Note: the PDK is modified. The flow below ran on ASAP7 with modified .lib files, in which the cells' delays, pin capacitances and power were randomly rescaled. The results are therefore not those of the original ASAP7. The other PDK files (.lef, .gds, wire RC) are unchanged.

==> config.mk <==
export PLATFORM = asap7
export DESIGN_NAME = fft_sched
export DESIGN_NICKNAME = d
export VERILOG_FILES = /design/src/rtl/fft_pkg.sv /design/src/rtl/fft_addr_gen.sv /design/src/rtl/fft_sched.sv
export SDC_FILE = /design/constraint.sdc
export NUM_CORES = 1
export LEC_CHECK = 0
export ABC_AREA = 1
export ABC_CLOCK_PERIOD_IN_PS = 470
export BUFFER_PORTS_ARGS = -buffer_cell BUFx2_ASAP7_75t_R
export CAP_MARGIN = 25
export CORE_MARGIN = 0.75
export CORE_UTILIZATION = 51
export CORNER = TC
export DETAILED_ROUTE_END_ITERATION = 8
export PLACE_DENSITY = 0.77
export SLEW_MARGIN = 20
export SYNTH_ARGS = -nofsm -noshare
export SYNTH_HDL_FRONTEND = slang
export SYNTH_SLANG_ARGS = --single-unit
export TC_NLDM_LIB_FILES = /design/modified/asap7sc7p5t_AO_RVT_TT_nldm_211120.lib /design/modified/asap7sc7p5t_INVBUF_RVT_TT_nldm_220122.lib /design/modified/asap7sc7p5t_OA_RVT_TT_nldm_211120.lib /design/modified/asap7sc7p5t_SIMPLE_RVT_TT_nldm_211120.lib /design/modified/asap7sc7p5t_SEQ_RVT_TT_nldm_220123.lib
==> constraint.sdc <==
# times in ps, capacitances in fF
create_clock -name clk -period 470 [get_ports clk]
set_input_delay 23.5 -clock clk [delete_from_list [all_inputs] [get_ports clk]]
set_output_delay 23.5 -clock clk [all_outputs]
set_load 1 [all_outputs]
==> src/rtl/fft_pkg.sv <==
// Shared types and helpers for the in-place radix-2 DIT FFT sequencer.
package fft_pkg;

  typedef enum logic [3:0] {
    S_IDLE,
    S_BR_RD_A,
    S_BR_RD_B,
    S_BR_CAP,
    S_BR_WR_A,
    S_BR_WR_B,
    S_RD_A,
    S_RD_B,
    S_CAP_B,
    S_BF_GO,
    S_BF_WAIT,
    S_WR_A,
    S_WR_B,
    S_DONE
  } state_t;

  localparam int unsigned CPLX_W = 32;

  // Samples are packed {re, im}, each Q1.15.
  function automatic logic [15:0] re_of(input logic [CPLX_W-1:0] v);
    return v[31:16];
  endfunction

  function automatic logic [15:0] im_of(input logic [CPLX_W-1:0] v);
    return v[15:0];
  endfunction

  function automatic logic [CPLX_W-1:0] pack_c(input logic [15:0] re, input logic [15:0] im);
    return {re, im};
  endfunction

  // Reverses the low n bits of v; bits above n come out zero.
  function automatic logic [15:0] bitrev(input logic [15:0] v, input int unsigned n);
    logic [15:0] r;
    logic [15:0] x;
    r = '0;
    x = v;
    for (int unsigned b = 0; b < n; b++) begin
      r = {r[14:0], x[0]};
      x = {1'b0, x[15:1]};
    end
    return r;
  endfunction

endpackage

==> src/rtl/fft_addr_gen.sv <==
// Butterfly operand addressing and twiddle index for stage s, butterfly k.
module fft_addr_gen #(
  parameter int N_LOG2 = 5,
  parameter int SW     = $clog2(N_LOG2)
) (
  input  logic [SW-1:0]     s,
  input  logic [N_LOG2-2:0] k,
  output logic [N_LOG2-1:0] addr_a,
  output logic [N_LOG2-1:0] addr_b,
  output logic [N_LOG2-2:0] tw
);

  logic [N_LOG2-1:0] kx;
  logic [N_LOG2-1:0] half;
  logic [N_LOG2-1:0] j;
  int unsigned       sh;

  always_comb begin
    sh     = 32'(s);
    kx     = {1'b0, k};
    half   = N_LOG2'(1) << sh;
    j      = kx & (half - 1'b1);
    addr_a = ((kx >> sh) << (sh + 1)) + j;
    addr_b = addr_a + half;
    tw     = (N_LOG2-1)'(j << (N_LOG2 - 1 - sh));
  end

endmodule

==> src/rtl/fft_sched.sv <==
// In-place radix-2 DIT FFT sequencer: optional bit-reverse pass, then N_LOG2
// butterfly stages, sharing the dmem port through a req/gnt handshake.
module fft_sched
  import fft_pkg::*;
#(
  parameter int N_LOG2    = 5,
  parameter int DATA_W    = 32,
  parameter int ADDR_W    = 10,
  parameter int BASE_ADDR = 0
) (
  input  logic              clk,
  input  logic              reset_n,
  input  logic              start,
  input  logic              cfg_bitrev,
  output logic              busy,
  output logic              done,
  output logic              mem_req,
  output logic              mem_we,
  output logic [ADDR_W-1:0] mem_addr,
  output logic [DATA_W-1:0] mem_wdata,
  input  logic              mem_gnt,
  input  logic [DATA_W-1:0] mem_rdata,
  output logic              bf_start,
  output logic [DATA_W-1:0] bf_a,
  output logic [DATA_W-1:0] bf_b,
  output logic [N_LOG2-2:0] bf_tw,
  input  logic              bf_done,
  input  logic [DATA_W-1:0] bf_ya,
  input  logic [DATA_W-1:0] bf_yb
);

  localparam int SW = $clog2(N_LOG2);

  state_t            state;
  logic [SW-1:0]     s;
  logic [N_LOG2-2:0] k;
  logic [N_LOG2-1:0] i;
  logic [N_LOG2-1:0] r;
  logic [DATA_W-1:0] op_a;
  logic [DATA_W-1:0] op_b;
  logic [DATA_W-1:0] ya;
  logic [DATA_W-1:0] yb;
  logic              cap_a;
  logic              cap_b;
  logic [N_LOG2-1:0] addr_a;
  logic [N_LOG2-1:0] addr_b;
  logic [N_LOG2-2:0] tw;
  logic [N_LOG2-1:0] idx;
  logic              last_k;
  logic              last_s;
  logic              last_i;

  fft_addr_gen #(
    .N_LOG2(N_LOG2),
    .SW    (SW)
  ) u_addr_gen (
    .s     (s),
    .k     (k),
    .addr_a(addr_a),
    .addr_b(addr_b),
    .tw    (tw)
  );

  assign r      = N_LOG2'(bitrev(16'(i), N_LOG2));
  assign last_k = (k == '1);
  assign last_s = (s == SW'(N_LOG2 - 1));
  assign last_i = (i == '1);

  assign bf_a  = op_a;
  assign bf_b  = op_b;
  assign bf_tw = tw;

  // Read data trails its grant by one cycle, so the destination register is
  // chosen at grant time and loaded on the following edge regardless of state.
  always_ff @(posedge clk or negedge reset_n) begin
    if (!reset_n) begin
      cap_a <= 1'b0;
      cap_b <= 1'b0;
      op_a  <= '0;
      op_b  <= '0;
    end else begin
      cap_a <= mem_req && mem_gnt && !mem_we && (state == S_RD_A || state == S_BR_RD_A);
      cap_b <= mem_req && mem_gnt && !mem_we && (state == S_RD_B || state == S_BR_RD_B);
      if (cap_a) op_a <= mem_rdata;
      if (cap_b) op_b <= mem_rdata;
    end
  end

  always_ff @(posedge clk or negedge reset_n) begin
    if (!reset_n) begin
      state    <= S_IDLE;
      s        <= '0;
      k        <= '0;
      i        <= '0;
      ya       <= '0;
      yb       <= '0;
      busy     <= 1'b0;
      done     <= 1'b0;
      bf_start <= 1'b0;
    end else begin
      done     <= 1'b0;
      bf_start <= 1'b0;
      case (state)
        S_IDLE: begin
          if (start) begin
            busy  <= 1'b1;
            s     <= '0;
            k     <= '0;
            i     <= '0;
            state <= cfg_bitrev ? S_BR_RD_A : S_RD_A;
          end
        end
        S_BR_RD_A: begin
          if (r <= i) begin
            if (last_i) state <= S_RD_A;
            else        i     <= i + 1'b1;
          end else if (mem_gnt) begin
            state <= S_BR_RD_B;
          end
        end
        S_BR_RD_B: if (mem_gnt) state <= S_BR_CAP;
        S_BR_CAP:  state <= S_BR_WR_A;
        S_BR_WR_A: if (mem_gnt) state <= S_BR_WR_B;
        S_BR_WR_B: begin
          if (mem_gnt) begin
            i     <= i + 1'b1;
            state <= S_BR_RD_A;
          end
        end
        S_RD_A: if (mem_gnt) state <= S_RD_B;
        S_RD_B: if (mem_gnt) state <= S_CAP_B;
        S_CAP_B: begin
          bf_start <= 1'b1;
          state    <= S_BF_GO;
        end
        S_BF_GO: state <= S_BF_WAIT;
        S_BF_WAIT: begin
          if (bf_done) begin
            ya    <= bf_ya;
            yb    <= bf_yb;
            state <= S_WR_A;
          end
        end
        S_WR_A: if (mem_gnt) state <= S_WR_B;
        S_WR_B: begin
          if (mem_gnt) begin
            k <= k + 1'b1;
            if (last_k && last_s) begin
              done  <= 1'b1;
              busy  <= 1'b0;
              state <= S_DONE;
            end else begin
              if (last_k) s <= s + 1'b1;
              state <= S_RD_A;
            end
          end
        end
        S_DONE:  state <= S_IDLE;
        default: state <= S_IDLE;
      endcase
    end
  end

  always_comb begin
    mem_req   = 1'b0;
    mem_we    = 1'b0;
    idx       = '0;
    mem_wdata = '0;
    case (state)
      S_BR_RD_A: begin
        mem_req = (r > i);
        idx     = i;
      end
      S_BR_RD_B: begin
        mem_req = 1'b1;
        idx     = r;
      end
      S_BR_WR_A: begin
        mem_req   = 1'b1;
        mem_we    = 1'b1;
        idx       = i;
        mem_wdata = op_b;
      end
      S_BR_WR_B: begin
        mem_req   = 1'b1;
        mem_we    = 1'b1;
        idx       = r;
        mem_wdata = op_a;
      end
      S_RD_A: begin
        mem_req = 1'b1;
        idx     = addr_a;
      end
      S_RD_B: begin
        mem_req = 1'b1;
        idx     = addr_b;
      end
      S_WR_A: begin
        mem_req   = 1'b1;
        mem_we    = 1'b1;
        idx       = addr_a;
        mem_wdata = ya;
      end
      S_WR_B: begin
        mem_req   = 1'b1;
        mem_we    = 1'b1;
        idx       = addr_b;
        mem_wdata = yb;
      end
      default: ;
    endcase
    mem_addr = mem_req ? ADDR_W'(BASE_ADDR) + ADDR_W'(idx) : '0;
  end

endmodule
==> asap7_excerpts/config.mk <==
# Excerpt of asap7/config.mk
# A value set with ?= is a default, which the design's own settings replace.
export DONT_USE_CELLS          = *x1p*_ASAP7* *xp*_ASAP7*
export DONT_USE_CELLS          += SDF* ICG*
export PLACE_DENSITY ?= 0.60
export MIN_ROUTING_LAYER       ?= M2
export MIN_CLK_ROUTING_LAYER   ?= M4
export MAX_ROUTING_LAYER       ?= M7
==> asap7_excerpts/tech.lef <==
# Excerpt of asap7/lef/asap7_tech_1x_201209.lef
LAYER M2
  TYPE ROUTING ;
  DIRECTION HORIZONTAL ;
  WIDTH 0.018 ;
  PITCH 0.045 0.036 ;
END M2
LAYER M3
  TYPE ROUTING ;
  DIRECTION VERTICAL ;
  PITCH 0.036 ;
  WIDTH 0.018 ;
END M3
LAYER M4
  TYPE ROUTING ;
  DIRECTION HORIZONTAL ;
  PITCH 0.048 ;
  WIDTH 0.024 ;
END M4
LAYER M5
  TYPE ROUTING ;
  DIRECTION VERTICAL ;
  PITCH 0.048 ;
  WIDTH 0.024 ;
END M5
LAYER M6
  TYPE ROUTING ;
  DIRECTION HORIZONTAL ;
  PITCH 0.064 ;
  WIDTH 0.032 ;
END M6
LAYER M7
  TYPE ROUTING ;
  DIRECTION VERTICAL ;
  PITCH 0.064 ;
  WIDTH 0.032 ;
  TYPE ROUTING ;
  DIRECTION VERTICAL ;
END M7
# Excerpt of asap7/lef/asap7sc7p5t_28_R_1x_220121a.lef
SITE asap7sc7p5t
  CLASS CORE ;
  SIZE 0.054 BY 0.270 ;
END asap7sc7p5t
==> asap7_excerpts/setRC.tcl <==
# Excerpt of asap7/setRC.tcl
# Resistance in kohm and capacitance in fF, per um of wire. Final timing uses extracted values instead.
set_layer_rc -layer M2 -resistance 4.62311E-02 -capacitance 1.84542E-01
set_layer_rc -layer M3 -resistance 3.63251E-02 -capacitance 1.53955E-01
set_layer_rc -layer M4 -resistance 2.03083E-02 -capacitance 1.89434E-01
set_layer_rc -layer M5 -resistance 1.93005E-02 -capacitance 1.71593E-01
set_layer_rc -layer M6 -resistance 1.18619E-02 -capacitance 1.76146E-01
set_layer_rc -layer M7 -resistance 1.25311E-02 -capacitance 1.47030E-01
set_wire_rc -signal -resistance 3.23151E-02 -capacitance 1.73323E-01
set_wire_rc -clock -resistance 5.13971E-02 -capacitance 1.44549E-01
==> asap7_excerpts/modified/cells.lib <==
/* modified .lib: these are not the original PDK's values */
/* An excerpt, not the whole library; the values are the modified ones that the flow read. Cells:
   for some kinds of gate, the type with the most total area after synthesis (run 1). It also covers
   part of the worst setup path after synthesis (run 1). Some of that path's arcs have their delay
   table, with only the index points near the path's slews and loads. Further tables are examples,
   with their first few index points only. Units and nominal conditions, the same in each file, are
   given once. Other cells, attributes and tables are omitted. */
/* /design/modified/asap7sc7p5t_AO_RVT_TT_nldm_211120.lib (modified) */
library (asap7sc7p5t_AO_RVT_TT_nldm_211120) {
  delay_model : table_lookup;
  capacitive_load_unit (1,ff);
  leakage_power_unit : "1pW";
  time_unit : "1ps";
  voltage_unit : "1V";
  nom_voltage : 0.7;
  lu_table_template (delay_template_7x7_x1) {
    variable_1 : input_net_transition;
    variable_2 : total_output_net_capacitance;
  }
  power_lut_template (power_template_7x7_x1) {
    variable_1 : input_transition_time;
    variable_2 : total_output_net_capacitance;
  }
  cell (AO21x1_ASAP7_75t_R) {
    area : 0.08748;
    leakage_power () {
      value : 280.279;
    }
    pin (Y) {
      direction : output;
      function : "(A1 * A2) + (B)";
      timing () {
        related_pin : "A1";
        timing_sense : positive_unate;
        timing_type : combinational;
        cell_rise (delay_template_7x7_x1) {
          index_1 ("5, 10");
          index_2 ("0.72, 1.44, 2.88");
          values ( \
            "21.877, 26.171, 33.9734", \
            "23.3307, 27.6225, 35.4179" \
          );
        }
      }
      internal_power () {
        related_pin : "B";
        when : "(!A1 * !A2)";
        rise_power (power_template_7x7_x1) {
          index_1 ("5, 10");
          index_2 ("0.72, 1.44");
          values ( \
            "0.0818683, 0.0851521", \
            "0.0784987, 0.081597" \
          );
        }
      }
    }
    pin (A1) {
      direction : input;
      capacitance : 0.533784;
    }
    pin (A2) {
      direction : input;
      capacitance : 0.547219;
    }
    pin (B) {
      direction : input;
      capacitance : 0.547908;
    }
  }
}
/* /design/modified/asap7sc7p5t_INVBUF_RVT_TT_nldm_220122.lib (modified) */
library (asap7sc7p5t_INVBUF_RVT_TT_nldm_211120) {
  lu_table_template (delay_template_7x7_x1) {
    variable_1 : input_net_transition;
    variable_2 : total_output_net_capacitance;
  }
  cell (BUFx2_ASAP7_75t_R) {
    area : 0.0729;
    leakage_power () {
      value : 185.539;
    }
    pin (Y) {
      direction : output;
      function : "A";
      timing () {
        related_pin : "A";
        timing_sense : positive_unate;
        timing_type : combinational;
        cell_fall (delay_template_7x7_x1) {
          index_1 ("5, 10, 20");
          index_2 ("1.44, 2.88, 5.76");
          values ( \
            "13.6671, 15.9231, 19.8176", \
            "14.9142, 17.1863, 21.0812", \
            "17.6374, 19.8461, 23.6915" \
          );
        }
      }
    }
    pin (A) {
      direction : input;
      capacitance : 0.518251;
    }
  }
  cell (INVx1_ASAP7_75t_R) {
    area : 0.04374;
    leakage_power () {
      value : 93.6206;
    }
    pin (Y) {
      direction : output;
      function : "!A";
    }
    pin (A) {
      direction : input;
      capacitance : 0.725316;
    }
  }
  cell (INVx4_ASAP7_75t_R) {
    area : 0.08748;
    pin (Y) {
      direction : output;
      function : "!A";
      timing () {
        related_pin : "A";
        timing_sense : negative_unate;
        timing_type : combinational;
        cell_fall (delay_template_7x7_x1) {
          index_1 ("20, 40, 80");
          index_2 ("2.88, 5.76, 11.52");
          values ( \
            "10.3655, 13.9754, 19.5315", \
            "13.5757, 18.6234, 26.0987", \
            "17.6729, 24.6594, 35.0366" \
          );
        }
      }
    }
    pin (A) {
      direction : input;
      capacitance : 2.73365;
    }
  }
}
/* /design/modified/asap7sc7p5t_OA_RVT_TT_nldm_211120.lib (modified) */
library (asap7sc7p5t_OA_RVT_TT_nldm_211120) {
  lu_table_template (delay_template_7x7_x1) {
    variable_1 : input_net_transition;
    variable_2 : total_output_net_capacitance;
  }
  cell (OAI21x1_ASAP7_75t_R) {
    area : 0.11664;
    leakage_power () {
      value : 274.567;
    }
    pin (Y) {
      direction : output;
      function : "(!A1 * !A2) + (!B)";
      timing () {
        related_pin : "A2";
        timing_sense : negative_unate;
        timing_type : combinational;
        cell_rise (delay_template_7x7_x1) {
          index_1 ("5, 10");
          index_2 ("0.72, 1.44");
          values ( \
            "9.91891, 12.6416", \
            "11.2233, 13.9535" \
          );
        }
      }
    }
    pin (A1) {
      direction : input;
      capacitance : 0.912168;
    }
    pin (A2) {
      direction : input;
      capacitance : 0.781048;
    }
    pin (B) {
      direction : input;
      capacitance : 1.02557;
    }
  }
}
/* /design/modified/asap7sc7p5t_SIMPLE_RVT_TT_nldm_211120.lib (modified) */
library (asap7sc7p5t_SIMPLE_RVT_TT_nldm_211120) {
  lu_table_template (delay_template_7x7_x1) {
    variable_1 : input_net_transition;
    variable_2 : total_output_net_capacitance;
  }
  power_lut_template (power_template_7x7_x1) {
    variable_1 : input_transition_time;
    variable_2 : total_output_net_capacitance;
  }
  cell (AND2x2_ASAP7_75t_R) {
    area : 0.08748;
    leakage_power () {
      value : 239.658;
    }
    pin (Y) {
      direction : output;
      function : "(A * B)";
      timing () {
        related_pin : "A";
        timing_sense : positive_unate;
        timing_type : combinational;
        cell_fall (delay_template_7x7_x1) {
          index_1 ("10, 20");
          index_2 ("1.44, 2.88, 5.76");
          values ( \
            "26.07, 29.9444, 36.2342", \
            "30.5035, 34.2378, 40.5702" \
          );
        }
      }
    }
    pin (A) {
      direction : input;
      capacitance : 0.43016;
    }
    pin (B) {
      direction : input;
      capacitance : 0.468427;
    }
  }
  cell (NAND2x1_ASAP7_75t_R) {
    area : 0.08748;
    leakage_power () {
      value : 143.24;
    }
    pin (Y) {
      direction : output;
      function : "(!A) + (!B)";
    }
    pin (A) {
      direction : input;
      capacitance : 1.20802;
    }
    pin (B) {
      direction : input;
      capacitance : 1.2082;
    }
  }
  cell (NAND2x2_ASAP7_75t_R) {
    area : 0.1458;
    pin (Y) {
      direction : output;
      function : "(!A) + (!B)";
      timing () {
        related_pin : "B";
        timing_sense : negative_unate;
        timing_type : combinational;
        cell_rise (delay_template_7x7_x1) {
          index_1 ("10, 20, 40, 80");
          index_2 ("2.88, 5.76, 11.52, 23.04");
          values ( \
            "10.5431, 15.1857, 24.3475, 42.4302", \
            "13.3662, 18.0131, 27.135, 45.3296", \
            "17.8907, 23.7649, 33.1893, 51.2193", \
            "24.4093, 32.3185, 44.2422, 63.1024" \
          );
        }
      }
    }
    pin (A) {
      direction : input;
      capacitance : 2.3449;
    }
    pin (B) {
      direction : input;
      capacitance : 2.48821;
    }
  }
  cell (NOR2x1_ASAP7_75t_R) {
    area : 0.08748;
    leakage_power () {
      value : 124.735;
    }
    pin (Y) {
      direction : output;
      function : "(!A * !B)";
      timing () {
        related_pin : "A";
        timing_sense : negative_unate;
        timing_type : combinational;
        cell_rise (delay_template_7x7_x1) {
          index_1 ("5, 10");
          index_2 ("0.72, 1.44");
          values ( \
            "11.5852, 15.0874", \
            "13.4621, 16.9919" \
          );
        }
      }
      internal_power () {
        related_pin : "B";
        rise_power (power_template_7x7_x1) {
          index_1 ("5, 10");
          index_2 ("0.72, 1.44, 2.88");
          values ( \
            "0.202992, 0.20697, 0.209829", \
            "0.196556, 0.202678, 0.204376" \
          );
        }
      }
    }
    pin (A) {
      direction : input;
      capacitance : 1.0314;
    }
    pin (B) {
      direction : input;
      capacitance : 1.0477;
    }
  }
  cell (OR2x2_ASAP7_75t_R) {
    area : 0.08748;
    pin (Y) {
      direction : output;
      function : "(A) + (B)";
      timing () {
        related_pin : "B";
        timing_sense : positive_unate;
        timing_type : combinational;
        cell_fall (delay_template_7x7_x1) {
          index_1 ("10, 20");
          index_2 ("1.44, 2.88, 5.76");
          values ( \
            "19.279, 22.018, 26.5735", \
            "21.8574, 24.5969, 29.1562" \
          );
        }
      }
    }
    pin (A) {
      direction : input;
      capacitance : 0.481381;
    }
    pin (B) {
      direction : input;
      capacitance : 0.494726;
    }
  }
  cell (OR3x1_ASAP7_75t_R) {
    area : 0.08748;
    leakage_power () {
      value : 138.301;
    }
    pin (Y) {
      direction : output;
      function : "(A) + (B) + (C)";
    }
    pin (A) {
      direction : input;
      capacitance : 0.561934;
    }
    pin (B) {
      direction : input;
      capacitance : 0.525409;
    }
    pin (C) {
      direction : input;
      capacitance : 0.525681;
    }
  }
  cell (TIEHIx1_ASAP7_75t_R) {
    area : 0.04374;
    leakage_power () {
      value : 1.97287;
    }
    pin (H) {
      direction : output;
      function : "1";
    }
  }
  cell (XOR2x2_ASAP7_75t_R) {
    area : 0.16038;
    leakage_power () {
      value : 485.769;
    }
    pin (Y) {
      direction : output;
      function : "(A * !B) + (!A * B)";
      timing () {
        related_pin : "A";
        timing_sense : positive_unate;
        timing_type : combinational;
        when : "!B";
        cell_rise (delay_template_7x7_x1) {
          index_1 ("5, 10");
          index_2 ("1.44, 2.88, 5.76");
          values ( \
            "16.798, 19.6469, 24.5294", \
            "17.6777, 20.5247, 25.4071" \
          );
        }
      }
    }
    pin (A) {
      direction : input;
      capacitance : 0.856378;
    }
    pin (B) {
      direction : input;
      capacitance : 0.903989;
    }
  }
}
/* /design/modified/asap7sc7p5t_SEQ_RVT_TT_nldm_220123.lib (modified) */
library (asap7sc7p5t_SEQ_RVT_TT_nldm_220123) {
  lu_table_template (delay_template_7x7) {
    variable_1 : input_net_transition;
    variable_2 : total_output_net_capacitance;
  }
  power_lut_template (passive_power_template_7x1) {
    variable_1 : input_transition_time;
  }
  cell (DFFASRHQNx1_ASAP7_75t_R) {
    area : 0.37908;
    leakage_power () {
      value : 346.266;
    }
    pin (QN) {
      direction : output;
      function : "IQN";
      timing () {
        related_pin : "CLK";
        timing_sense : non_unate;
        timing_type : rising_edge;
        cell_rise (delay_template_7x7) {
          index_1 ("5, 10");
          index_2 ("5.76, 11.52");
          values ( \
            "54.585, 71.337", \
            "55.7785, 72.5307" \
          );
        }
      }
    }
    pin (CLK) {
      direction : input;
      capacitance : 0.439754;
      internal_power () {
        when : "(!D * !RESETN * !SETN * !QN)";
        rise_power (passive_power_template_7x1) {
          index_1 ("5, 10");
          values ( \
            "0.170889, 0.169029" \
          );
        }
      }
    }
    pin (D) {
      direction : input;
      capacitance : 0.533595;
    }
    pin (RESETN) {
      direction : input;
      capacitance : 0.7028;
    }
    pin (SETN) {
      direction : input;
      capacitance : 1.02548;
    }
    ff (IQN,IQNN) {
      clear : "!SETN";
      clocked_on : "CLK";
      next_state : "!D";
      preset : "!RESETN";
    }
  }
}
(results with the modified .lib)
# After elaboration in Yosys (flattened, before gate mapping)
# Cells that the tools add are included.
[classes] n_reduce_logical=23 bitwise=1 n_shift=4 n_mux=41 addsub=8 div=0 eq_ne=31 order_cmp=2 n_mul=0
[op_table] op="case mux 32 bit (4 select lines)" n=1
[op_table] op="2-to-1 mux 4 bit" n=15
[op_table] op="case mux 4 bit (13 select lines)" n=1
[op_table] op="left shift 5 x 32 -> 4 bit" n=1
[op_table] op="left shift 5 x 32 -> 5 bit" n=1
[op_table] op="!= test 2 bit, second input constant" n=13
[op_table] op="2-to-1 mux 5 bit" n=5
[op_table] op="== test 4 bit, second input constant" n=6
[op_table] op="case mux 5 bit (4 select lines)" n=1
[op_table] op="== test 4 x 3 -> 1 bit, second input constant" n=4
[op_table] op="2-to-1 mux 3 bit" n=5
[op_table] op="case mux 5 bit (3 select lines)" n=1
[op_table] op="AND reduction 11 bit" n=1
[op_table] op="adder 5 bit" n=2
[op_table] op="AND reduction 5 bit" n=2
[op_table] op="== test 4 x 2 -> 1 bit, second input constant" n=2
[op_table] op="2-to-1 mux 1 bit" n=8
[op_table] op="case mux 4 bit (2 select lines)" n=1
[op_table] op="OR reduction 2 bit" n=4
[op_table] op="OR reduction 7 bit" n=1
[op_table] op="case mux 3 bit (2 select lines)" n=1
[op_table] op="adder 5 x 1 -> 5 bit, second input constant" n=1
[op_table] op="bitwise AND 4 x 5 -> 5 bit" n=1
[op_table] op="== test 5 bit, second input constant" n=1
[op_table] op="other kinds (25)" n=31
[word_totals] elab_cells=123 rom_bits=0 latch_bits=0 output_inout_bits=115 memories=0 mem_bits_rw=0 reg_bits=149

# Depth between registers and ports, before layout
# Gate-level depths: netlist (run 1).
[depth] word_depth=7 depth_mapped=11

# Modules after synthesis
# Synthesis (run 1) repeated with hierarchy kept, for this count alone.
[hier_totals] cells_unflattened=984 hier_area_um2=130.739
[modules_own_cells] module="fft_sched" n_inst=1 cells_per_inst=911 area_each_um2=123.230
[modules_own_cells] module="fft_addr_gen" n_inst=1 cells_per_inst=73 area_each_um2=7.509

# Worst setup path after synthesis (run 1)
# Ideal clock, no wire load.
[synth_timing] path_kind="flip-flop to output port" startpoint="reg state[3]" endpoint="out mem_addr[0]" slack_ps=208.6 path_buffers=1 path_stages_with_launch=11 arrival_time_ps=237.9 path_cell_list="DFFASRHQNx1 -> INVx4 -> NAND2x2 -> INVx2 -> NAND2x2 -> NAND2x1 -> OR2x2 -> BUFx2 -> AND2x2 -> OAI21x1 -> INVx1"
[synth_via] elab_chain_cells=4 word_cells_on_any_way=16
[synth_rtl] item="start: declaration" line="fft_sched.sv:34" rtl="state_t state;"
[synth_rtl] item="start signal: assignment" line="fft_sched.sv:110" rtl="state <= cfg_bitrev ? S_BR_RD_A : S_RD_A;"
[synth_rtl] item="== test 4 x 3 -> 1 bit (tied with other cells)" line="fft_sched.sv:169" rtl="case (state)"
[synth_rtl] item="OR reduction 7 bit (no line) or OR reduction 2 bit (tied branches)"
[synth_rtl] item="case mux 1 bit (2 select lines) or case mux 5 bit (4 select lines) (tied branches)" line="fft_sched.sv:169"
[synth_rtl] item="2-to-1 mux 5 bit *" line="fft_sched.sv:212" rtl="mem_addr = mem_req ? ADDR_W'(BASE_ADDR) + ADDR_W'(idx) : '0;"
[synth_rtl] item="end: declaration" line="fft_sched.sv:19" rtl="output logic [ADDR_W-1:0] mem_addr,"
# Every way passes the cells marked *; elsewhere a longest branch is shown, timed or not.

# Worst setup path in the final report (run 1)
[layout_timing] startpoint="reg state[0]" endpoint="out mem_wdata[8]"
[layout_via] elab_chain_cells=2 word_cells_on_any_way=5
[layout_rtl] item="== test 4 bit or == test 4 x 3 -> 1 bit (tied branches)" line="fft_sched.sv:169"
[layout_rtl] item="case mux 32 bit (4 select lines) *" line="fft_sched.sv:169"
[layout_rtl] item="end: declaration" line="fft_sched.sv:20" rtl="output logic [DATA_W-1:0] mem_wdata,"
# Marks and branches as above.

# The excerpt's cells in the synthesized netlist (run 1)
[synth_cell_usage] cell="DFFASRHQNx1" n=149 total_area_um2=56.483
[synth_cell_usage] cell="NOR2x1" n=193 total_area_um2=16.884
[synth_cell_usage] cell="AO21x1" n=156 total_area_um2=13.647
[synth_cell_usage] cell="INVx1" n=135 total_area_um2=5.905
[synth_cell_usage] cell="OR3x1" n=59 total_area_um2=5.161
[synth_cell_usage] cell="OAI21x1" n=41 total_area_um2=4.782
[synth_cell_usage] cell="NAND2x1" n=48 total_area_um2=4.199
[synth_cell_usage] cell="AND2x2" n=34 total_area_um2=2.974
[synth_cell_usage] cell="BUFx2" n=38 total_area_um2=2.770
[synth_cell_usage] cell="NAND2x2" n=11 total_area_um2=1.604
[synth_cell_usage] cell="XOR2x2" n=3 total_area_um2=0.481
[synth_cell_usage] cell="INVx4" n=3 total_area_um2=0.262
[synth_cell_usage] cell="OR2x2" n=1 total_area_um2=0.087
[synth_cell_usage] cell="TIEHIx1" n=1 total_area_um2=0.044
[synth_cell_usage] cell="types not in the excerpt (20)" n=74 total_area_um2=9.550
[synth_cell_usage] cell="all cells" n=946 total_area_um2=124.834

# Slew, load and delay along the worst setup path after synthesis (run 1)
# Ideal clock, no wire load.
[synth_launch] path_kind="flip-flop to output port" launch_clk_at_ps=0.0
[synth_arcs] cell="DFFASRHQNx1" pins="CLK to QN" edge_in_out="rise to rise" input_slew_ps=0.0 load_fF=8.99 arc_delay_ps=62.8
[synth_arcs] cell="INVx4" pins="A to Y" edge_in_out="rise to fall" input_slew_ps=61.9 load_fF=5.60 arc_delay_ps=21.6
[synth_arcs] cell="NAND2x2" pins="B to Y" edge_in_out="fall to rise" input_slew_ps=24.4 load_fF=5.32 arc_delay_ps=18.5
[synth_arcs] cell="INVx2" pins="A to Y" edge_in_out="rise to fall" input_slew_ps=30.9 load_fF=3.02 arc_delay_ps=16.7
[synth_arcs] cell="NAND2x2" pins="B to Y" edge_in_out="fall to rise" input_slew_ps=18.3 load_fF=8.48 arc_delay_ps=21.9
[synth_arcs] cell="NAND2x1" pins="A to Y" edge_in_out="rise to fall" input_slew_ps=37.2 load_fF=1.22 arc_delay_ps=11.8
[synth_arcs] cell="OR2x2" pins="B to Y" edge_in_out="fall to fall" input_slew_ps=11.6 load_fF=0.52 arc_delay_ps=17.9
[synth_arcs] cell="BUFx2" pins="A to Y" edge_in_out="fall to fall" input_slew_ps=6.5 load_fF=4.52 arc_delay_ps=18.5
[synth_arcs] cell="AND2x2" pins="A to Y" edge_in_out="fall to fall" input_slew_ps=14.5 load_fF=0.78 arc_delay_ps=26.3
[synth_arcs] cell="OAI21x1" pins="A2 to Y" edge_in_out="fall to rise" input_slew_ps=9.5 load_fF=0.73 arc_delay_ps=11.1
[synth_arcs] cell="INVx1" pins="A to Y" edge_in_out="rise to fall" input_slew_ps=15.1 load_fF=1.00 arc_delay_ps=10.8
[synth_capture] arrival_time_ps=237.9 t_required_ps=446.5 slack_ps=208.6

(results with the modified .lib)
==> results of run 1 <==
-- timing repair --
| action | in CTS | in global routing |
|---|---|---|
| hold buffers | 124 | 32 |
| setup buffers | 0 | 0 |
| resized for setup | 0 | 0 |
| endpoints found under the hold margin | 188 | 36 |
-- Yosys cell counts (4+ instances only) --
library cell / count / area (µm²)
INVx1: 135 / 5.905
NAND2x2: 11 / 1.604
OAI22x1: 13 / 1.895
NOR2x1: 193 / 16.88
NOR2x2: 5 / 0.7290
OAI21x1: 41 / 4.782
INVx3: 4 / 0.2916
NAND3x1: 12 / 1.925
AND2x2: 34 / 2.974
AOI21x1: 6 / 0.6998
BUFx6f: 7 / 1.021
AO21x1: 156 / 13.65
OA21x2: 4 / 0.4082
OR3x1: 59 / 5.161
DFFASRHQNx1: 149 / 56.48
BUFx3: 6 / 0.5249
NAND2x1: 48 / 4.199
BUFx2: 38 / 2.770
INVx2: 4 / 0.2333
-- power groups by stage --
stage / sequential [mW] / combinational (mW) / clock, mW
final: 0.614 / 0.875 / 0.354
after global routing: 0.624 / 0.924 / 0.369
after CTS: 0.610 / 0.870 / 0.356
after detailed placement: 0.612 / 0.849 / 0
after global placement: 0.612 / 0.839 / 0
after floorplan: 0.559 / 0.661 / 0
-- worst paths after layout --
path                                 to  slack [ps]  cells past startpoint
max                        mem_wdata[8]          64                      6
min                                k[2]           2                      3
max reg2reg                      yb[10]         137                      7
min reg2reg                        k[1]          57                      1
max in group asynchronous      bf_b[13]         369                      6
min in group asynchronous         yb[0]          11                      5
-- per-stage QoR --
step | std cells | power, mW
after floorplan | 1098 | 1.220
final | 1573 | 1.844
after global placement | 1383 | 1.451
after global routing | 1573 | 1.917
after CTS | 1541 | 1.836
after detailed placement | 1385 | 1.461
-- cells by family after synthesis --
| group | after synthesis |
|---|---|
| AO/OA/AOI/OAI | 223 |
| buffers and inverters | 200 |
| other | 2 |
| XOR/XNOR | 5 |
| flip-flops | 149 |
| AND/OR/NAND/NOR | 367 |
-- worst max-delay path: cells and delay by family (launching register included) --
kind            cells  cell delay [ps]
simple gates        4              183
flops               1               74
compound gates      1               37
buf+inv             1               15
-- area by class of cell --
type	instances	area [µm²]	area share
sequential	149	56.48	0.3406
inverter	148	6.940	0.04185
multi-input combinational	595	56.77	0.3423
tie	154	6.736	0.04062
clock buffer	18	3.689	0.02224
clock inverter	14	3.091	0.01864
tap	114	3.324	0.02004
timing repair buffer	381	28.81	0.1737
-- state kept, by name (all words and copies together) (netlist names) --
register and cells:
ya 32, state 4, i 5, done 1, bf_start 1, bf_b 32, k 4, yb 32
cap_a 1, s 3, bf_a 32, cap_b 1, busy 1
-- layer usage --
layer / global-route usage / vias up
M1: - / 3808
M2: 0.3216 / 5385
M3: 0.2326 / 866
M4: 0.04764 / 155
M5: 0.03793 / 0
M6: 0 / 0
M7: 0 / -
==> summary.txt, run 1 <==
Status - complete, no violations
Placed inst area - 147.7 µm²
I/O Pins - 217
Clock skew - 4.174 ps
Port bufs - 211
TritonCTS Buffers - 17
First-pass GRT wire length - 4.818 mm
Clk pin slew, worst setup/hold paths - 13 ps
Antenna Cells - 0
Top_reg_cell synth - DFFASRHQNx1
Critical Path Max Stage Delay - 77 ps
R2R Path Start - state[3]
Antenna viol nets, final - 0
Longest Clk Path Bufs - 2
Crit Path Category - reg2out
CP Cell Sequence - NOR2x2 -> NAND2x2 -> NOR2x1 -> AO21x1 -> OR3x1 -> BUFx2
Cell Pwr Density - 11120 nW/µm²
Worst setup SP type - register
Worst Path Required - 447 ps
Routed wl M3 - 1.430 mm
Global route overflow - 0
Clock power frac - 0.192
Post-synthesis register bit count - 149
DP HPWL - 2.320 mm
H-tree depth - 4
Initial DRC Count - 261
Final design utilization - 0.6905
Total number of vias - 10210
Initial core utilization - 0.5198
Fin crit share - 0.8634
Setup crit end kind - output pin
Ys Warns - 1
RSZ-0062 raised after global routing - false
DRT Wirelength - 3.192 mm
CTS tree - built
Max_slew headroom - 0.4987
Tot GR Track Use - 0.1288
# nets final - 1548
Critical path origin - state[0]
Worst Setup Slack, final - 64.21 ps
Slew Limit Fails - 0
Post-synthesis cell type count - 34
Drt first pass iters - 4
CTS sink cnt - 149
Die W - 17.15 µm
Sequential fraction of the synthesis area - 0.4525
Vias in the first global route - 9220
Lkg Pwr - 190.6 nW
Simple-gate share of the synthesized area - 0.2734
Commonest non-fill, non-tap cell in the layout - BUFx2
Worst vdd ir - 3.731 mV
Most frequent cells in the layout - BUFx2 (366), NOR2x1 (193), AO21x1 (156)
Worst slack, placed - 131.2 ps
Core Rows - 57
Slew @ Worst Pin - 160.4 ps
Core Area - 240.2 µm²
Largest net degree at the start of global routing - 57
WHS - 2.453 ps
Root buffer cell - BUFx4
Routability cong. - 0.6085
Sw frac - 0.4791
Syn-to-layout area delta - 32.85%
Setup tns final - 0 ps
DR WL/cell - 2.029 µm
Hold Crit Class - in2reg
Post-Syn Area - 124.8 µm²
Worst EP arrival - 382 ps
Highest Signal Layer - M5
Async set-reset flop share out of synthesis - 1.000
Slowest stage cell, crit path - NAND2x2
Seq pwr share - 0.333
M2 Wirelength - 1.188 mm
Max Cap Viol - 0
Max FO, Critical Path - 29
Fill count - 1285
Share of cells above drive strength 1 - 0.3358
Fmax achieved - 2.464 GHz
Die ar. - 294.0 µm²
Setup violators final - 0
Cell area after layout - 165.8 µm²
P_int - 0.9604 mW
Hold Fails Final Rpt - 0
Hold path startpoint - mem_gnt
Minimum clock period - 405.8 ps
Number of remaining DRC errors - 0
Mean Syn Cell Area - 0.1320 µm²
WL M4 - 445 µm
Gate power share - 0.475
Die height - 17.15 µm
Post-synthesis adder-cell area fraction - 0
Post-synthesis compound-gate area fraction - 0.1750
Worst skew pair latency - 60 ps
Largest family of logic cells by synthesized area - simple AND/OR/NAND/NOR gates
Sw power - 0.8836 mW
Post-synthesis xor/xnor area fraction - 0.006424
Cell count after synthesis - 946
Via density - 6.493
Note: power is estimated with default switching activity, not from simulation.
==> run 2: changes to the inputs <==
--- a/config.mk
+++ b/config.mk
@@ -9,13 +9,15 @@
 export ABC_CLOCK_PERIOD_IN_PS = 470
 export BUFFER_PORTS_ARGS = -buffer_cell BUFx2_ASAP7_75t_R
 export CAP_MARGIN = 25
-export CORE_MARGIN = 0.75
+export CORE_MARGIN = 0.5
 export CORE_UTILIZATION = 51
 export CORNER = TC
 export DETAILED_ROUTE_END_ITERATION = 8
-export PLACE_DENSITY = 0.77
+export PLACE_DENSITY = 0.76
 export SLEW_MARGIN = 20
 export SYNTH_ARGS = -nofsm -noshare
 export SYNTH_HDL_FRONTEND = slang
+export SYNTH_HIERARCHICAL = 1
+export SYNTH_MINIMUM_KEEP_SIZE = 0
 export SYNTH_SLANG_ARGS = --single-unit
 export TC_NLDM_LIB_FILES = /design/modified/asap7sc7p5t_AO_RVT_TT_nldm_211120.lib /design/modified/asap7sc7p5t_INVBUF_RVT_TT_nldm_220122.lib /design/modified/asap7sc7p5t_OA_RVT_TT_nldm_211120.lib /design/modified/asap7sc7p5t_SIMPLE_RVT_TT_nldm_211120.lib /design/modified/asap7sc7p5t_SEQ_RVT_TT_nldm_220123.lib
(results with the modified .lib)
==> summary.txt, run 2 <==
Status - complete, no violations
TritonCTS Buffers - 17
Most common cell in the synthesized netlist - INVx1
Synth cell count leaders - INVx1 (177), DFFASRHQNx1 (149), NOR2x1 (85)
Worst Path Required - 447 ps
Core Area - 253.8 µm²
Share of cells above drive strength 1 - 0.3965
M4 GRT Util - 0.03164
Post-synthesis cell type count - 36
Sequential fraction of the synthesis area - 0.4320
DR WL/cell - 1.883 µm
Die W - 17.01 µm
First-pass GRT wire length - 4.551 mm
Hold path startpoint - mem_rdata[7]
Crit Path Category - reg2out
Async set-reset flop share out of synthesis - 1.000
Lkg Pwr - 203.2 nW
DP HPWL - 2.111 mm
Pwr Total - 1.712 mW
Fill count - 1385
Slew @ Worst Pin - 235.0 ps
Most frequent cells in the layout - BUFx2 (321), INVx1 (175), DFFASRHQNx1 (149), TIEHIx1 (149), NOR2x1 (85)
M2 usage - 0.3038
Post-synthesis xor/xnor area fraction - 0.008587
I/O Pins - 217
Routability cong. - 0.5892
Antenna viol nets, final - 0
Core Rows - 59
Tot GR Track Use - 0.1240
Resize count post-CTS - 0
DRT Wirelength - 2.933 mm
Post-synthesis adder-cell area fraction - 0
Setup crit end kind - output pin
Vias in the first global route - 9185
H-tree depth - 4
Post-synth top area share - 0.4320
Setup tns final - 0 ps
Critical path origin - state[3]
Mean Syn Cell Area - 0.1329 µm²
Max FO, Critical Path - 34
Clock skew - 4.505 ps
RSZ-0062 raised after global routing - false
Fin crit share - 0.8488
Largest family of logic cells by synthesized area - compound AO/OA/AOI/OAI gates
Largest net degree at the start of global routing - 72
Slew Limit Fails - 0
Port bufs - 211
Post-synthesis register bit count - 149
Setup violators final - 0
Global route overflow - 0
Syn-to-layout area delta - 26.53%
Cell count after synthesis - 984
Die height - 17.01 µm
Top_reg_cell synth - DFFASRHQNx1
Root buffer cell - BUFx4
Worst setup SP type - register
Initial core utilization - 0.5152
Number of remaining DRC errors - 0
Initial DRC Count - 160
Ys Warns - 33
Drt first pass iters - 4
WHS - 2.398 ps
Longest Clk Path Bufs - 2
Hold Fails Final Rpt - 0
Max Cap Viol - 0
Die ar. - 289.3 µm²
Total number of vias - 10120
Post-synthesis compound-gate area fraction - 0.2329
Fmax achieved - 2.507 GHz
CTS sink cnt - 149
Via density - 6.494
Clk pin slew, worst setup/hold paths - 13 ps
# nets final - 1531
Simple-gate share of the synthesized area - 0.2156
Post-Syn Area - 130.7 µm²
Dominant cells by area after synthesis - DFFASRHQNx1 (43%), INVx1 (5.9%), NOR2x1 (5.7%)
Antenna Cells - 0
Worst skew pair latency - 60 ps
Worst EP arrival - 375 ps
R2R Path Start - state[3]
Cell Pwr Density - 10350 nW/µm²
CTS tree - built
Max_slew headroom - 0.2655
Post-synth top area cell - DFFASRHQNx1
Hold Crit Class - in2reg
Worst vdd ir - 3.942 mV
Commonest non-fill, non-tap cell in the layout - BUFx2
Global route hottest layer - M2
Grt M3 use - 0.2432
Minimum clock period - 398.9 ps
run 2: cell count changes after synthesis, moves of 8 or more:
cell,previous run,this run
NOR2x1,193,85
AO21x1,156,74
AO21x2,0,62
INVx1,135,177
OR2x2,1,36
AO22x1,0,32
OAI22x1,13,45
AND2x2,34,65
OR3x1,59,28
OAI21x1,41,57
INVx2,4,12
run 2: worst paths after layout:
kind	end	slack (ps)	cells past startpoint
min reg2reg	busy	53	3
max reg2reg	s[0]	127	6
min	bf_b[7]	2	3
min in group asynchronous	bf_a[26]	7	4
max in group asynchronous	ya[11]	330	6
max	mem_addr[4]	71	8
run 2: layout make-up:
cell class | instances | area [µm²] | area share
Timing Repair Buffer | 334 | 24.89 | 0.1504
Clock inverter | 11 | 0.9623 | 0.005817
Tap cell | 118 | 3.441 | 0.02080
Inverter | 196 | 9.156 | 0.05535
Multi-Input combinational cell | 577 | 59.75 | 0.3612
Sequential cell | 149 | 56.48 | 0.3414
Clock buffer | 19 | 4.010 | 0.02424
Tie cell | 154 | 6.736 | 0.04072
run 2: logic make-up after synthesis:
| logic type | count (synthesis) |
|---|---|
| DFF | 149 |
| other | 2 |
| AOI/OAI and AO/OA | 272 |
| buffers and inverters | 256 |
| and+or+nand+nor | 298 |
| xor gates and xnor gates | 7 |
run 2: what timing repair did:
item | CTS | global route
hold endpoints to repair | 150 | 40
setup buffers | 0 | 0
hold buffers | 98 | 13
run 2: worst max-delay path, stage by stage (launching register included):
cell and delay [ps]:
DFFASRHQNx1 79, INVx8 18, NAND2x2 27, NOR2x2 69, OR2x2 36, OR3x1 44
OAI21x1 17, INVx2 8, BUFx2 14
run 2: routing by layer:
metal | wire (µm) | part of all wire
M7 | 0 | 0
M6 | 0 | 0
M5 | 111 | 0.038
M4 | 317 | 0.11
M3 | 1425 | 0.49
M2 | 1079 | 0.37
run 2: through the flow:
stage	worst slack [ps]	instance area (µm²)	instances	util
floorplan	187.3	137.4	1136	-
global placement	136.1	151.9	1416	0.5987
detailed placement	130.6	151.9	1416	0.5987
CTS	67.59	164.0	1544	0.6464
global route	57.07	165.4	1558	0.6519
finish	71.05	165.4	1558	0.6519
run 2: report_power, final:
| part | leakage (nW) | total (mW) | internal, mW | switching [mW] |
|---|---|---|---|---|
| logic | 165 | 0.886 | 0.404 | 0.482 |
| clock network | 10.3 | 0.327 | 0.171 | 0.156 |
| registers | 27.9 | 0.499 | 0.358 | 0.141 |
| total | 203 | 1.71 | 0.933 | 0.779 |
==> run 3: changes to the inputs <==
--- a/config.mk
+++ b/config.mk
@@ -5,15 +5,15 @@
 export SDC_FILE = /design/constraint.sdc
 export NUM_CORES = 1
 export LEC_CHECK = 0
-export ABC_AREA = 1
-export ABC_CLOCK_PERIOD_IN_PS = 470
+export ABC_AREA = 0
+export ABC_CLOCK_PERIOD_IN_PS = 380
 export BUFFER_PORTS_ARGS = -buffer_cell BUFx2_ASAP7_75t_R
 export CAP_MARGIN = 25
 export CORE_MARGIN = 0.5
 export CORE_UTILIZATION = 51
 export CORNER = TC
 export DETAILED_ROUTE_END_ITERATION = 8
-export PLACE_DENSITY = 0.76
+export PLACE_DENSITY = 0.77
 export SLEW_MARGIN = 20
 export SYNTH_ARGS = -nofsm -noshare
 export SYNTH_HDL_FRONTEND = slang
==> constraint.sdc (replaced) <==
# times in ps, capacitances in fF
create_clock -name clk -period 380 [get_ports clk]
set_input_delay 19 -clock clk [delete_from_list [all_inputs] [get_ports clk]]
set_output_delay 19 -clock clk [all_outputs]
set_load 1 [all_outputs]
(results with the modified .lib)
==> summary.txt, run 3 <==
Status - finished with violations
Failing checks - setup timing
Total number of vias - 10310
Fin crit share - 1.107
DP HPWL - 1.923 mm
CTS tree - built
Vias in the first global route - 9515
DR WL/cell - 2.050 µm
H-tree depth - 4
Final design utilization - 0.7173
Die ar. - 259.0 µm²
Top_reg_cell synth - DFFASRHQNx1
Max_slew headroom - 0.4358
Worst EP arrival - 402 ps
Routability cong. - 0.5438
R2r endpoint - yb[7]
Max Cap Viol - 0
Hold Crit Class - in2reg
Ys Warns - 33
Max FO, Critical Path - 4
Die height - 16.09 µm
Initial core utilization - 0.5213
Post-synthesis register bit count - 149
CTS sink cnt - 149
Min-Delay Path Depth - 3
Tot GR Track Use - 0.1439
Lkg Pwr - 187.3 nW
R2R Path Start - state[3]
Pwr Total - 2.170 mW
Worst setup SP type - register
Final Non-Filler Cells - 1494
Post-synthesis xor/xnor area fraction - 0.002760
Core Rows - 55
Synth cell count leaders - AO21x1 (162), DFFASRHQNx1 (149), INVx1 (97)
TritonCTS Buffers - 17
Post-synth top area cell - DFFASRHQNx1
P_int - 1.260 mW
Core Area - 222.9 µm²
DRT Wirelength - 3.062 mm
Slew @ Worst Pin - 180.6 ps
Worst slack, placed - 12.99 ps
Seq pwr share - 0.284
Syn-to-layout area delta - 37.62%
Root buffer cell - BUFx4
Largest net degree at the start of global routing - 95
Antenna Cells - 0
Clock skew - 5.804 ps
Sw frac - 0.4192
Number of remaining DRC errors - 0
M2 Wirelength - 948 µm
Clock power frac - 0.203
Sequential fraction of the synthesis area - 0.4861
Most frequent cells in the layout - BUFx2 (411), AO21x1 (162), DFFASRHQNx1 (149), TIEHIx1 (149), INVx1 (95)
Cell Pwr Density - 13570 nW/µm²
Gate power share - 0.513
Longest Clk Path Bufs - 2
Slew Limit Fails - 0
Dominant cells by area after synthesis - DFFASRHQNx1 (49%), AO21x1 (12%), AND2x2 (6.5%)
Post-synthesis cell type count - 38
Simple-gate share of the synthesized area - 0.1723
Hold Fails Final Rpt - 0
# nets final - 1473
Initial DRC Count - 309
Sw power - 0.9098 mW
Post-synthesis adder-cell area fraction - 0
Mean Syn Cell Area - 0.1422 µm²
Global route overflow - 0
Worst skew pair latency - 61 ps
Worst vdd ir - 4.399 mV
First-pass GRT wire length - 4.766 mm
RSZ-0062 raised after global routing - true
Via density - 6.901
Post-synthesis compound-gate area fraction - 0.2567
Worst r2r path cells - 6
Routed wl M3 - 1.559 mm
Hold Path End - bf_a[31]
Async set-reset flop share out of synthesis - 1.000
R2r setup slk - 69 ps
Minimum clock period - 420.6 ps
Worst Path Required - 361 ps
WL M4 - 446 µm
Largest family of logic cells by synthesized area - compound AO/OA/AOI/OAI gates
Post-synth top area share - 0.4861
I/O Pins - 217
Commonest non-fill, non-tap cell in the layout - BUFx2
Share of cells above drive strength 1 - 0.4588
Worst Setup Slack, final - -40.59 ps
Crit Path Category - reg2out
Setup violators final - 1
Hold path startpoint - mem_rdata[31]
Most common cell in the synthesized netlist - AO21x1
Drt first pass iters - 4
Placed insts - 1250
Die W - 16.09 µm
Antenna viol nets, final - 0
Setup crit end kind - output pin
Clk pin slew, worst setup/hold paths - 11 ps
Post-Syn Area - 116.2 µm²
Port bufs - 211
Cell count after synthesis - 817
Fmax achieved - 2.378 GHz
## run 3: changes by cell type after synthesis, moves of 17 or more
| cell | change |
|---|---|
| AO21x2 | -61 |
| INVx1 | -80 |
| NAND2x1 | -40 |
| AO32x1 | +17 |
| OR2x2 | -25 |
| AO22x1 | -32 |
| AO21x1 | +88 |
| OA222x2 | +32 |
| OAI22x1 | -43 |
| OR3x1 | -18 |
| AND2x2 | +22 |
| OAI21x1 | -23 |
## run 3: repair_timing
action | CTS | global route
cloned | 0 | 0
resized for setup | 3 | 1
hold endpoints to repair | 188 | 3
endpoints found under the setup margin | 23 | 6
setup buffers | 4 | 6
pin swaps | 4 | 0
hold buffers | 199 | 3
## run 3: cells by family (layout without fill, tap and decap cells)
kind of cell           after synthesis  in the layout
AND/OR/NAND/NOR                    224            224
flip-flops                         149            149
buffers and inverters              163            578
XOR/XNOR                             2              2
other                                2            154
AO/OA/AOI/OAI                      277            277
## run 3: area by class of cell
cell class	count	area [µm²]
clock inverter	11	1.050
sequential	149	56.48
fill	1095	63.01
tie	154	6.736
timing repair buffer	447	33.34
tap	110	3.208
multi-input combinational	503	50.17
clock buffer	21	4.505
inverter	99	4.418
## run 3: how the worst max path moves through the flow
stage / from / cells past startpoint / end
after CTS: s[0] / 10 / mem_addr[2]
after detailed placement: s[1] / 10 / mem_addr[2]
after floorplan: s[0] / 10 / mem_addr[2]
after global placement: s[1] / 10 / mem_addr[2]
final: s[0] / 10 / mem_addr[2]
after global routing: s[0] / 10 / mem_addr[2]
## run 3: critical path, cell delays in order, from the launching register on
cell and delay, ps:
DFFASRHQNx1 46, INVx1 15, AO21x1 31, AO32x1 47, AND2x2 28, AO21x1 28
AO32x1 38, AO32x1 40, AO21x1 29, AND2x2 24, BUFx3 13
## run 3: power by group through the flow
stage	combinational, mW	clock (mW)	sequential, mW
floorplan	0.812	0	0.599
detailed placement	1.04	0	0.626
finish	1.11	0.441	0.617
global placement	1.03	0	0.622
CTS	1.08	0.442	0.622
global route	1.17	0.457	0.629
## run 3: routing by layer
layer  vias up  GRT usage  part of all wire
M5           0    0.03748             0.035
M3         925     0.2956              0.51
M2        5485     0.3408              0.31
M6           0          0                 0
M7           -          0                 0
M4         157    0.03198              0.15
M1        3743          -                 -
## run 3: metrics by stage
step	hold WS (ps)	area [µm²]	setup TNS (ps)
floorplan	4.398	122.9	0
global placement	44.08	138.6	0
detailed placement	45.21	138.6	0
CTS	0.07956	159.1	-39.33
global route	0.5798	159.9	-56.38
finish	1.905	159.9	-40.59
